This design was run with a modified .lib file in place of the original IHP SG13G2 PDK's. Gate delays, capacitances and power were changed (see the excerpt below), so these are not the results of the original IHP SG13G2. The PDK's .lef, .gds and wire RC files are unchanged.

### src/rtl/ps2_scancode_rx.sv
// PS/2 keyboard receiver: sync + glitch filter, 11-bit frame deframer, E0/F0 prefix folding.
// Optional macro PS2_PAUSE_SWALLOW_EN silently drops the 8-byte Pause/Break sequence.
module ps2_scancode_rx #(
    parameter int unsigned FILTER_LEN     = 8,
    parameter int unsigned TIMEOUT_CYCLES = 16000
) (
    input  logic       clk,
    input  logic       rst,
    input  logic       ps2clk_ext,
    input  logic       ps2data_ext,
    output logic       kb_interrupt,
    output logic [7:0] scancode,
    output logic       released,
    output logic       extended,
    output logic       frame_error,
    output logic       busy
);

    localparam int unsigned CntW = $clog2(TIMEOUT_CYCLES + 1);

    typedef enum logic [1:0] {StIdle, StData, StParity, StStop} state_e;

    logic                  clk_meta_q, clk_sync_q, dat_meta_q, dat_sync_q;
    logic [FILTER_LEN-1:0] filt_sr_q, filt_sr_d;
    logic                  fclk_q, fclk_d;
    logic                  fall;
    state_e                state_q, state_d;
    logic [2:0]            bit_cnt_q, bit_cnt_d;
    logic [7:0]            shift_q, shift_d;
    logic                  par_q, par_d;
    logic [CntW-1:0]       to_cnt_q, to_cnt_d;
    logic                  rel_pend_q, rel_pend_d, ext_pend_q, ext_pend_d;
    logic                  kb_q, kb_d, err_q, err_d, busy_q, busy_d;
    logic [7:0]            code_q, code_d;
    logic                  rel_q, rel_d, ext_q, ext_d;
`ifdef PS2_PAUSE_SWALLOW_EN
    logic [2:0]            swallow_q, swallow_d;
`endif

    // Filtered level only moves once the whole window agrees.
    always_comb begin
        filt_sr_d = {filt_sr_q[FILTER_LEN-2:0], clk_sync_q};
        fclk_d    = fclk_q;
        if (filt_sr_q == '0) begin
            fclk_d = 1'b0;
        end else if (filt_sr_q == '1) begin
            fclk_d = 1'b1;
        end
        fall = fclk_q & ~fclk_d;
    end

    always_comb begin
        state_d    = state_q;
        bit_cnt_d  = bit_cnt_q;
        shift_d    = shift_q;
        par_d      = par_q;
        to_cnt_d   = to_cnt_q;
        rel_pend_d = rel_pend_q;
        ext_pend_d = ext_pend_q;
        kb_d       = 1'b0;
        err_d      = 1'b0;
        busy_d     = busy_q;
        code_d     = code_q;
        rel_d      = rel_q;
        ext_d      = ext_q;
`ifdef PS2_PAUSE_SWALLOW_EN
        swallow_d  = swallow_q;
`endif
        if (state_q == StIdle) begin
            to_cnt_d = '0;
            if (fall && !dat_sync_q) begin
                state_d   = StData;
                bit_cnt_d = 3'd0;
                busy_d    = 1'b1;
            end
        end else if (fall) begin
            to_cnt_d = '0;
            unique case (state_q)
                StData: begin
                    shift_d   = {dat_sync_q, shift_q[7:1]};
                    bit_cnt_d = bit_cnt_q + 3'd1;
                    if (bit_cnt_q == 3'd7) begin
                        state_d = StParity;
                    end
                end
                StParity: begin
                    par_d   = dat_sync_q;
                    state_d = StStop;
                end
                default: begin
                    state_d = StIdle;
                    busy_d  = 1'b0;
                    if (dat_sync_q && (^{shift_q, par_q})) begin
`ifdef PS2_PAUSE_SWALLOW_EN
                        if (swallow_q != 3'd0) begin
                            swallow_d = swallow_q - 3'd1;
                        end else if (shift_q == 8'hE1) begin
                            swallow_d = 3'd7;
                        end else
`endif
                        if (shift_q == 8'hE0) begin
                            ext_pend_d = 1'b1;
                        end else if (shift_q == 8'hF0) begin
                            rel_pend_d = 1'b1;
                        end else begin
                            code_d     = shift_q;
                            rel_d      = rel_pend_q;
                            ext_d      = ext_pend_q;
                            kb_d       = 1'b1;
                            rel_pend_d = 1'b0;
                            ext_pend_d = 1'b0;
                        end
                    end else begin
                        err_d      = 1'b1;
                        rel_pend_d = 1'b0;
                        ext_pend_d = 1'b0;
`ifdef PS2_PAUSE_SWALLOW_EN
                        swallow_d  = 3'd0;
`endif
                    end
                end
            endcase
        end else if (to_cnt_q == CntW'(TIMEOUT_CYCLES - 1)) begin
            state_d    = StIdle;
            busy_d     = 1'b0;
            err_d      = 1'b1;
            rel_pend_d = 1'b0;
            ext_pend_d = 1'b0;
`ifdef PS2_PAUSE_SWALLOW_EN
            swallow_d  = 3'd0;
`endif
        end else begin
            to_cnt_d = to_cnt_q + 1'b1;
        end
    end

    always_ff @(posedge clk or posedge rst) begin
        if (rst) begin
            clk_meta_q <= 1'b1;
            clk_sync_q <= 1'b1;
            dat_meta_q <= 1'b1;
            dat_sync_q <= 1'b1;
            filt_sr_q  <= '1;
            fclk_q     <= 1'b1;
            state_q    <= StIdle;
            bit_cnt_q  <= 3'd0;
            shift_q    <= 8'h00;
            par_q      <= 1'b0;
            to_cnt_q   <= '0;
            rel_pend_q <= 1'b0;
            ext_pend_q <= 1'b0;
            kb_q       <= 1'b0;
            err_q      <= 1'b0;
            busy_q     <= 1'b0;
            code_q     <= 8'h00;
            rel_q      <= 1'b0;
            ext_q      <= 1'b0;
`ifdef PS2_PAUSE_SWALLOW_EN
            swallow_q  <= 3'd0;
`endif
        end else begin
            clk_meta_q <= ps2clk_ext;
            clk_sync_q <= clk_meta_q;
            dat_meta_q <= ps2data_ext;
            dat_sync_q <= dat_meta_q;
            filt_sr_q  <= filt_sr_d;
            fclk_q     <= fclk_d;
            state_q    <= state_d;
            bit_cnt_q  <= bit_cnt_d;
            shift_q    <= shift_d;
            par_q      <= par_d;
            to_cnt_q   <= to_cnt_d;
            rel_pend_q <= rel_pend_d;
            ext_pend_q <= ext_pend_d;
            kb_q       <= kb_d;
            err_q      <= err_d;
            busy_q     <= busy_d;
            code_q     <= code_d;
            rel_q      <= rel_d;
            ext_q      <= ext_d;
`ifdef PS2_PAUSE_SWALLOW_EN
            swallow_q  <= swallow_d;
`endif
        end
    end

    assign kb_interrupt = kb_q;
    assign frame_error  = err_q;
    assign busy         = busy_q;
    assign scancode     = code_q;
    assign released     = rel_q;
    assign extended     = ext_q;

endmodule

### config.mk
export PLATFORM = ihp-sg13g2
export DESIGN_NAME = ps2_scancode_rx
export DESIGN_NICKNAME = d
export VERILOG_FILES = /design/src/rtl/ps2_scancode_rx.sv
export SDC_FILE = /design/constraint.sdc
export NUM_CORES = 1
export LEC_CHECK = 0
export BUFFER_PORTS_ARGS = -buffer_cell sg13g2_buf_2
export CORE_MARGIN = 20
export CORE_UTILIZATION = 43
export CTS_CLUSTER_SIZE = 7
export DETAILED_ROUTE_END_ITERATION = 10
export LIB_FILES = /design/modified/sg13g2_stdcell_typ_1p20V_25C.lib
export SYNTH_ARGS = -nofsm -noshare
export SYNTH_HDL_FRONTEND = slang
export SYNTH_SLANG_ARGS = --single-unit
### constraint.sdc
create_clock -name clk -period 1.1 [get_ports clk]
set_input_delay 0.055 -clock clk [delete_from_list [all_inputs] [get_ports clk]]
set_output_delay 0.055 -clock clk [all_outputs]
set_load 0.01 [all_outputs]
### ihp-sg13g2_excerpts/config.mk
# From ihp-sg13g2/config.mk (excerpt)
# The design's config.mk overrides what is set with ?=.
export DONT_USE_CELLS += \
sg13g2_lgcp_1 \
sg13g2_sighold \
sg13g2_slgcp_1 \
sg13g2_dfrbp_2
export IO_PLACER_V ?= Metal2
export IO_PLACER_H ?= Metal3
export MIN_ROUTING_LAYER    ?= Metal2
export MAX_ROUTING_LAYER    ?= Metal5
### ihp-sg13g2_excerpts/tech.lef
# From ihp-sg13g2/lef/sg13g2_tech.lef (excerpt)
LAYER Metal1
  TYPE ROUTING ;
  DIRECTION HORIZONTAL ;
  PITCH 0.42 ;
  WIDTH 0.16 ;
END Metal1
LAYER Metal2
  TYPE ROUTING ;
  DIRECTION VERTICAL ;
  PITCH 0.48 ;
  WIDTH 0.20 ;
END Metal2
LAYER Metal3
  TYPE ROUTING ;
  DIRECTION HORIZONTAL ;
  PITCH 0.42 ;
  WIDTH 0.20 ;
END Metal3
LAYER Metal4
  TYPE ROUTING ;
  DIRECTION VERTICAL ;
  PITCH 0.48 ;
  WIDTH 0.20 ;
END Metal4
LAYER Metal5
  TYPE ROUTING ;
  DIRECTION HORIZONTAL ;
  PITCH 0.42 ;
  WIDTH 0.20 ;
END Metal5
# From ihp-sg13g2/lef/sg13g2_stdcell.lef (excerpt)
SITE CoreSite
  CLASS CORE ;
  SIZE 0.48 BY 3.78 ;
END CoreSite
### ihp-sg13g2_excerpts/setRC.tcl
# From ihp-sg13g2/setRC.tcl (excerpt)
# Resistance in kohm and capacitance in pF, per um of wire. Final timing uses extracted values instead.
set_layer_rc -layer Metal2 -resistance 2.53519E-03 -capacitance 1.69121E-04
set_layer_rc -layer Metal3 -resistance 1.54329E-03 -capacitance 1.82832E-04
set_layer_rc -layer Metal4 -resistance 6.31424E-04 -capacitance 1.66454E-04
set_layer_rc -layer Metal5 -resistance 6.84051E-04 -capacitance 8.57431E-05
set_wire_rc -signal -resistance 2.07259E-03 -capacitance 1.73072E-04
set_wire_rc -clock -resistance 2.48603E-03 -capacitance 1.44812E-04
### ihp-sg13g2_excerpts/modified/cells.lib
/* modified .lib (not the original values) */
/* Excerpt of the modified library that the flow read. Cells: for some kinds of gate, the type with
   the most instances after synthesis. Some cells of the worst setup path after synthesis are
   included. Delay tables are given for some arcs of that path, cut to the rows and columns near its
   slews and loads. Where several tables fit an arc's edges, the slowest sets its delay; tables that
   set no delay on this path are left out. Further tables are examples, with their first few index
   points only. Everything else is left out. */
/* /design/modified/sg13g2_stdcell_typ_1p20V_25C.lib (modified) */
library (sg13g2_stdcell_typ_1p20V_25C) {
  delay_model : table_lookup;
  capacitive_load_unit (1,pf);
  leakage_power_unit : "1pW";
  time_unit : "1ns";
  voltage_unit : "1V";
  nom_voltage : 1.2;
  power_lut_template (POWER_7x7ds1) {
    variable_1 : input_transition_time;
    variable_2 : total_output_net_capacitance;
  }
  lu_table_template (TIMING_DELAY_7x7ds1) {
    variable_1 : input_net_transition;
    variable_2 : total_output_net_capacitance;
  }
  power_lut_template (passive_POWER_7x1ds1) {
    variable_1 : input_transition_time;
  }
  cell (sg13g2_a21oi_1) {
    area : 9.072;
    cell_leakage_power : 109.898;
    pin (Y) {
      direction : "output";
      function : "!((A1*A2)+B1)";
      timing () {
        related_pin : "A1";
        timing_sense : negative_unate;
        timing_type : combinational;
        cell_rise (TIMING_DELAY_7x7ds1) {
          index_1 ("0.0186, 0.0966, 0.174");
          index_2 ("0.001, 0.0234");
          values ( \
            "0.0455029, 0.173342", \
            "0.0704684, 0.204827", \
            "0.0841345, 0.231298" \
          );
        }
      }
    }
    pin (A1) {
      direction : "input";
      capacitance : 0.00274267;
    }
    pin (A2) {
      direction : "input";
      capacitance : 0.00277504;
    }
    pin (B1) {
      direction : "input";
      capacitance : 0.00261924;
    }
  }
  cell (sg13g2_and2_1) {
    area : 9.072;
    cell_leakage_power : 100.455;
    pin (X) {
      direction : "output";
      function : "(A*B)";
      timing () {
        related_pin : "A";
        timing_sense : positive_unate;
        timing_type : combinational;
        cell_rise (TIMING_DELAY_7x7ds1) {
          index_1 ("0.0186, 0.0966");
          index_2 ("0.001, 0.0234");
          values ( \
            "0.0364636, 0.0742951", \
            "0.054168, 0.0925348" \
          );
        }
      }
    }
    pin (A) {
      direction : "input";
      capacitance : 0.0019832;
    }
    pin (B) {
      direction : "input";
      capacitance : 0.00197817;
    }
  }
  cell (sg13g2_buf_1) {
    area : 7.2576;
    cell_leakage_power : 144.515;
    pin (X) {
      direction : "output";
      function : "A";
    }
    pin (A) {
      direction : "input";
      capacitance : 0.00194652;
    }
  }
  cell (sg13g2_buf_4) {
    area : 14.5152;
    pin (X) {
      direction : "output";
      function : "A";
      timing () {
        related_pin : "A";
        timing_sense : positive_unate;
        timing_type : combinational;
        cell_fall (TIMING_DELAY_7x7ds1) {
          index_1 ("0.0186, 0.0966");
          index_2 ("0.001, 0.0936");
          values ( \
            "0.0487068, 0.0987839", \
            "0.0778792, 0.128743" \
          );
        }
      }
    }
    pin (A) {
      direction : "input";
      capacitance : 0.00318385;
    }
  }
  cell (sg13g2_dfrbpq_1) {
    area : 48.9888;
    cell_leakage_power : 464.57;
    pin (Q) {
      direction : "output";
      function : "IQ";
      timing () {
        related_pin : "CLK";
        timing_sense : non_unate;
        timing_type : rising_edge;
        cell_rise (TIMING_DELAY_7x7ds1) {
          index_1 ("0.0186, 0.0966");
          index_2 ("0.001, 0.0234");
          values ( \
            "0.109418, 0.155089", \
            "0.135718, 0.181791" \
          );
        }
      }
    }
    pin (CLK) {
      direction : "input";
      capacitance : 0.00213265;
      internal_power () {
        rise_power (passive_POWER_7x1ds1) {
          index_1 ("0.0186, 0.0966, 0.174");
          values ( \
            "0.00729089, 0.00703593, 0.00705335" \
          );
        }
      }
    }
    pin (D) {
      direction : "input";
      capacitance : 0.00109311;
    }
    pin (RESET_B) {
      direction : "input";
      capacitance : 0.00391673;
    }
    ff (IQ,IQN) {
      clear : "RESET_B'";
      clocked_on : "CLK";
      next_state : "D";
    }
  }
  cell (sg13g2_inv_1) {
    area : 5.4432;
    cell_leakage_power : 56.0728;
    pin (Y) {
      direction : "output";
      function : "!(A)";
      timing () {
        related_pin : "A";
        timing_sense : negative_unate;
        timing_type : combinational;
        cell_rise (TIMING_DELAY_7x7ds1) {
          index_1 ("0.0186, 0.0966");
          index_2 ("0.001, 0.0234, 0.039");
          values ( \
            "0.0199478, 0.08235, 0.124293", \
            "0.0386384, 0.123558, 0.167172" \
          );
        }
      }
    }
    pin (A) {
      direction : "input";
      capacitance : 0.00263805;
    }
  }
  cell (sg13g2_mux2_1) {
    area : 18.144;
    cell_leakage_power : 307.924;
    pin (X) {
      direction : "output";
      function : "(!S*A0)+(S*A1)";
      timing () {
        related_pin : "S";
        timing_sense : negative_unate;
        timing_type : combinational;
        when : "(A0 * !A1)";
        cell_rise (TIMING_DELAY_7x7ds1) {
          index_1 ("0.0186, 0.0966, 0.174");
          index_2 ("0.001, 0.0234, 0.039");
          values ( \
            "0.0693372, 0.110882, 0.137092", \
            "0.0893178, 0.130925, 0.157144", \
            "0.101744, 0.143336, 0.169507" \
          );
        }
      }
      internal_power () {
        related_pin : "S";
        rise_power (POWER_7x7ds1) {
          index_1 ("0.0186, 0.0966, 0.174");
          index_2 ("0.001, 0.0234");
          values ( \
            "0.00789679, 0.00822791", \
            "0.00781732, 0.00813166", \
            "0.00779018, 0.00804292" \
          );
        }
      }
    }
    pin (A0) {
      direction : "input";
      capacitance : 0.0025303;
    }
    pin (A1) {
      direction : "input";
      capacitance : 0.002625;
    }
    pin (S) {
      direction : "input";
      capacitance : 0.00459578;
    }
  }
  cell (sg13g2_nand2_1) {
    area : 7.2576;
    cell_leakage_power : 92.62;
    pin (Y) {
      direction : "output";
      function : "!(A*B)";
    }
    pin (A) {
      direction : "input";
      capacitance : 0.00222217;
    }
    pin (B) {
      direction : "input";
      capacitance : 0.00229315;
    }
  }
  cell (sg13g2_nand4_1) {
    area : 10.8864;
    pin (Y) {
      direction : "output";
      function : "!(A*B*C*D)";
      timing () {
        related_pin : "D";
        timing_sense : negative_unate;
        timing_type : combinational;
        cell_fall (TIMING_DELAY_7x7ds1) {
          index_1 ("0.0186, 0.0966");
          index_2 ("0.001, 0.0234, 0.039");
          values ( \
            "0.0647059, 0.203494, 0.299082", \
            "0.0848593, 0.226188, 0.322058" \
          );
        }
      }
    }
    pin (A) {
      direction : "input";
      capacitance : 0.00221069;
    }
    pin (B) {
      direction : "input";
      capacitance : 0.00231796;
    }
    pin (C) {
      direction : "input";
      capacitance : 0.00233238;
    }
    pin (D) {
      direction : "input";
      capacitance : 0.00230949;
    }
  }
  cell (sg13g2_nor2_1) {
    area : 7.2576;
    cell_leakage_power : 53.071;
    pin (Y) {
      direction : "output";
      function : "!(A+B)";
    }
    pin (A) {
      direction : "input";
      capacitance : 0.00261498;
    }
    pin (B) {
      direction : "input";
      capacitance : 0.00251039;
    }
  }
  cell (sg13g2_nor2_2) {
    area : 10.8864;
    pin (Y) {
      direction : "output";
      function : "!(A+B)";
      timing () {
        related_pin : "B";
        timing_sense : negative_unate;
        timing_type : combinational;
        cell_rise (TIMING_DELAY_7x7ds1) {
          index_1 ("0.0186, 0.0966, 0.174");
          index_2 ("0.001, 0.0234, 0.039");
          values ( \
            "0.0211214, 0.0675357, 0.098583", \
            "0.0350777, 0.0906046, 0.122349", \
            "0.0422593, 0.109897, 0.144449" \
          );
        }
      }
    }
    pin (A) {
      direction : "input";
      capacitance : 0.00499086;
    }
    pin (B) {
      direction : "input";
      capacitance : 0.00481972;
    }
  }
  cell (sg13g2_o21ai_1) {
    area : 9.072;
    cell_leakage_power : 105.111;
    pin (Y) {
      direction : "output";
      function : "!((A1+A2)*B1)";
      timing () {
        related_pin : "A1";
        timing_sense : negative_unate;
        timing_type : combinational;
        cell_rise (TIMING_DELAY_7x7ds1) {
          index_1 ("0.0186, 0.0966, 0.174");
          index_2 ("0.001, 0.0234");
          values ( \
            "0.0387681, 0.129704", \
            "0.055302, 0.148499", \
            "0.0660527, 0.164584" \
          );
        }
      }
    }
    pin (A1) {
      direction : "input";
      capacitance : 0.00273096;
    }
    pin (A2) {
      direction : "input";
      capacitance : 0.00270589;
    }
    pin (B1) {
      direction : "input";
      capacitance : 0.0025998;
    }
  }
  cell (sg13g2_or3_1) {
    area : 12.7008;
    cell_leakage_power : 121.923;
    pin (X) {
      direction : "output";
      function : "(A+B+C)";
      timing () {
        related_pin : "B";
        timing_sense : positive_unate;
        timing_type : combinational;
        cell_fall (TIMING_DELAY_7x7ds1) {
          index_1 ("0.0966, 0.174");
          index_2 ("0.001, 0.0234, 0.039");
          values ( \
            "0.131268, 0.194483, 0.22661", \
            "0.148822, 0.213365, 0.245704" \
          );
        }
      }
    }
    pin (A) {
      direction : "input";
      capacitance : 0.00282771;
    }
    pin (B) {
      direction : "input";
      capacitance : 0.00275512;
    }
    pin (C) {
      direction : "input";
      capacitance : 0.00261936;
    }
  }
  cell (sg13g2_xnor2_1) {
    area : 14.5152;
    cell_leakage_power : 210.348;
    pin (Y) {
      direction : "output";
      function : "!(A^B)";
      timing () {
        related_pin : "A";
        timing_sense : non_unate;
        timing_type : combinational;
        cell_rise (TIMING_DELAY_7x7ds1) {
          index_1 ("0.0186, 0.0966");
          index_2 ("0.001, 0.0234, 0.039");
          values ( \
            "0.0407971, 0.139811, 0.20726", \
            "0.0614534, 0.163937, 0.231659" \
          );
        }
      }
      internal_power () {
        related_pin : "B";
        rise_power (POWER_7x7ds1) {
          index_1 ("0.0186, 0.0966");
          index_2 ("0.001, 0.0234");
          values ( \
            "0.00779557, 0.00776317", \
            "0.00746512, 0.00761962" \
          );
        }
      }
    }
    pin (A) {
      direction : "input";
      capacitance : 0.00466609;
    }
    pin (B) {
      direction : "input";
      capacitance : 0.0042233;
    }
  }
}
Results with the modified .lib:
### Use of the excerpt's cells after synthesis

Instances and area
* dfrbpq_1: number 56, total area 2743.4 sq um
* nand2_1: number 20, total area 145.2 sq um
* nor2_1: number 19, total area 137.9 sq um
* o21ai_1: number 18, total area 163.3 sq um
* mux2_1: number 15, total area 272.2 sq um
* xnor2_1: number 13, total area 188.7 sq um
* inv_1: number 13, total area 70.8 sq um
* nand4_1: number 9, total area 98.0 sq um
* a21oi_1: number 8, total area 72.6 sq um
* buf_1: number 4, total area 29.0 sq um
* and2_1: number 2, total area 18.1 sq um
* buf_4: number 1, total area 14.5 sq um
* or3_1: number 1, total area 12.7 sq um
* nor2_2: number 1, total area 10.9 sq um
* other types (13): number 35, total area 397.3 sq um
* all cells: number 215, total area 4374.4 sq um

### Worst setup path after synthesis, arc by arc

No wires, ideal clock.

* path kind: flip-flop to flip-flop
* clock arrival at the launching flip-flop: 0.0000 ns

Arcs
* dfrbpq_1: timing arc CLK -> Q, edges rise -> rise, input transition 0.0000 ns, fanout 3, load 0.0060 pF, cell delay 0.1133 ns
* nand4_1: timing arc D -> Y, edges rise -> fall, input transition 0.0254 ns, fanout 4, load 0.0128 pF, cell delay 0.1399 ns
* or3_1: timing arc B -> X, edges fall -> fall, input transition 0.1359 ns, fanout 6, load 0.0163 pF, cell delay 0.1840 ns
* nor2_2: timing arc B -> Y, edges fall -> rise, input transition 0.0631 ns, fanout 2, load 0.0048 pF, cell delay 0.0378 ns
* nand4_1: timing arc D -> Y, edges rise -> fall, input transition 0.0313 ns, fanout 1, load 0.0030 pF, cell delay 0.0807 ns
* buf_4: timing arc A -> X, edges fall -> fall, input transition 0.0618 ns, fanout 10, load 0.0455 pF, cell delay 0.0892 ns
* mux2_1: timing arc S -> X, edges fall -> rise, input transition 0.0388 ns, fanout 1, load 0.0011 pF, cell delay 0.0747 ns

* data arrival time: 0.7195 ns
* required time: 1.0201 ns
* setup slack: 0.3006 ns

Results with the modified .lib:
==> flow_metrics.env <==
export IMPL_status="completed"
export IMPL_ys_ff_latch=56
export IMPL_core_um2=9480
export IMPL_postCtsSetupBuffers=0
export IMPL_vias_per_cell=6.04
export IMPL_die_y_um=141
export IMPL_cts_clk_slew_worst_paths_ps=30
export IMPL_max_freq_mhz=1040
export IMPL_multi_input_area_um2=1520
export IMPL_seq_power_share_pct=74.3
export IMPL_fanout_violations=0
export IMPL_grtUsageTotal_pct=4.27
export IMPL_pwr_density_cell_nw_per_um2=517
export IMPL_routedWlPerCell_um=22.1
export IMPL_cts_buffers=9
export IMPL_wl_um=5660
export IMPL_clkPwrFrac_pct=23.5
export IMPL_crit_type="reg2reg"
export IMPL_rr_endpoint="scancode[5]"
export IMPL_hp_class="in2async"
export IMPL_p_leak_uw=0.243
export IMPL_max_vdd_ir_drop_uv=5990
export IMPL_drv_slew=0
export IMPL_post_route_min_period_ps=966
export IMPL_die_w_um=141
export IMPL_num_rows=25
export IMPL_tightestPinTransition_ps=210
export IMPL_regArea_um2=2740
export IMPL_cts_root_buf="buf_4"
export IMPL_combPwrFrac_pct=2.2
export IMPL_layout_cells_most_common="dfrbpq_1"
export IMPL_tap_cells=0
export IMPL_portBuffers=16
export IMPL_area_growth_pct=9.33
export IMPL_nets=262
export IMPL_fin_crit_sh_pct=87.8
export IMPL_finalHoldViolations=0
export IMPL_place_congestion=0.479
export IMPL_numClockSinks=56
export IMPL_post_dp_hpwl_um=4190
export IMPL_vias=1546
export IMPL_fin_skew_ps=3.27
export IMPL_initial_utilization_pct=46.1
export IMPL_syn_avg_cell_area_um2=20.3
export IMPL_fill_cells=508
export IMPL_layout_common_cells="dfrbpq_1, nand2_1, nor2_1, buf_2, o21ai_1"
export IMPL_htree_levels=3
export IMPL_syn_num_nets=219
export IMPL_post_route_drc_count=0
export IMPL_layout_setup_ws_ps=134
export IMPL_synth_area_um2=4370
export IMPL_worst_r2r_path_depth=6
export IMPL_setup_viol=0
export IMPL_clk_latency_ps=170
export IMPL_dieArea_um2=19800
export IMPL_yosysUniqueCellTypes=27
export IMPL_ant_nets=0
export IMPL_endpoint_kind="register"
export IMPL_antenna_cells=0
export IMPL_clock_path_buffers=2
export IMPL_synth_ff_type="dfrbpq_1"
export IMPL_required_ps=1190
export IMPL_place_ws_ps=137
export IMPL_power_internal_uw=2080
export IMPL_rrSetupSlack_ps=130
export IMPL_ys_seq_area_share_pct=62.7
export IMPL_cp_max_fo=7
export IMPL_cts_tree="built"
export IMPL_pin_count=17
export IMPL_drt_iter0_drc=63
export IMPL_grt_pass1_wl_um=9300
export IMPL_startpoint_type="register"
export IMPL_drive_above_1_share_pct=12.5
export IMPL_yosys_warnings=1
export IMPL_maxCapViolCount=0
export IMPL_setup_tns_ps=0
export IMPL_grt_overflow=0
export IMPL_r2r_start="filt_sr_q[1]"
export IMPL_grt_pass1_vias=1592
export IMPL_postSynthCellCount=215
export IMPL_p_sw_uw=396
export IMPL_slew_headroom_pct=91.6
export IMPL_antenna_found_initial=0
export IMPL_grt_max_degree=9
export IMPL_rsz0062_at_grt="no"
export IMPL_drt_pass1_iterations=4
export IMPL_crit_arrival_ps=1060
export IMPL_switching_share_pct=16.0
-- per-stage QoR --
stage	total power [µW]	instance area (µm²)	cells	hold WS, ps	util, %
floorplan	1880	4370	215	94.0	-
global placement	1910	4620	245	127	48.7
detailed placement	1910	4620	245	129	48.7
CTS	2510	4780	256	136	50.4
global route	2580	4780	256	135	50.4
finish	2470	4780	256	132	50.4
-- power groups by stage --
| stage | logic (µW) | clock network (µW) | registers [µW] |
|---|---|---|---|
| floorplan | 31.3 | 0 | 1850 |
| global placement | 50.2 | 0 | 1860 |
| detailed placement | 50.8 | 0 | 1860 |
| CTS | 54.7 | 615 | 1840 |
| global route | 60.4 | 680 | 1840 |
| finish | 53.5 | 581 | 1840 |
-- final cells by class --
class | count | share of cell area [%]
Sequential cell | 56 | 57.4
Multi-Input combinational cell | 141 | 31.7
Inverter | 13 | 1.48
Timing Repair Buffer | 37 | 6.71
Clock buffer | 9 | 2.73
-- per-layer routing --
layer   track usage, %  wire, µm
Metal4               0        18
Metal5               0         0
Metal3            7.21      2680
Metal2            10.2      2960
-- registers in the layout, indices dropped and copies added (netlist names), 2 cells and up --
name,flops
shift_q,8
to_cnt_q,14
filt_sr_q,8
state_q,2
bit_cnt_q,3
scancode,8
-- how the worst max path moves through the flow --
stage / slack (ps) / startpoint / end / depth (start not counted)
after floorplan: 210 / rst / bit_cnt_q[0] / 1
after global routing: 40 / filt_sr_q[1] / scancode[0] / 6
after detailed placement: 140 / filt_sr_q[2] / scancode[0] / 6
final: 130 / filt_sr_q[1] / scancode[5] / 6
after global placement: 170 / filt_sr_q[1] / scancode[0] / 6
after CTS: 130 / filt_sr_q[1] / scancode[0] / 6
-- cells by family (layout without fill, tap and decap cells) --
kind of cell	after synthesis	in the layout	synth area share, %
compound gates	30	30	6.51
xor+xnor	19	19	6.30
buf+inv	18	59	2.61
flops	56	56	62.7
mux	15	15	6.22
simple gates	77	77	15.6
-- worst max-delay path, stage by stage, from the launching register on --
cell	delay [ps]
dfrbpq_1	130
nand4_1	170
or3_1	220
nor2_2	50
nand4_1	100
buf_1	130
mux2_1	90
-- repair_timing --
| item | in CTS | in global routing |
|---|---|---|
| resized for setup | 0 | 0 |
| endpoints found under the hold margin | 2 | 0 |
| hold buffers | 2 | 0 |
-- cell usage after synthesis, types with 2 or more instances --
cell / instances / area share, %
nor4_1: 5 / 1.2
nand2_1: 20 / 3.3
xnor2_1: 13 / 4.3
a22oi_1: 2 / 0.50
nand2b_1: 2 / 0.41
mux2_1: 15 / 6.2
o21ai_1: 18 / 3.7
nand4_1: 9 / 2.2
a21oi_1: 8 / 1.7
xor2_1: 6 / 2.0
nor3_1: 4 / 0.83
nand3b_1: 2 / 0.58
dfrbpq_1: 56 / 63
nand3_1: 8 / 1.7
buf_1: 4 / 0.66
nor2_1: 19 / 3.2
and2_1: 2 / 0.41
inv_1: 13 / 1.6
No activity file was read; power rests on OpenSTA's default activity.
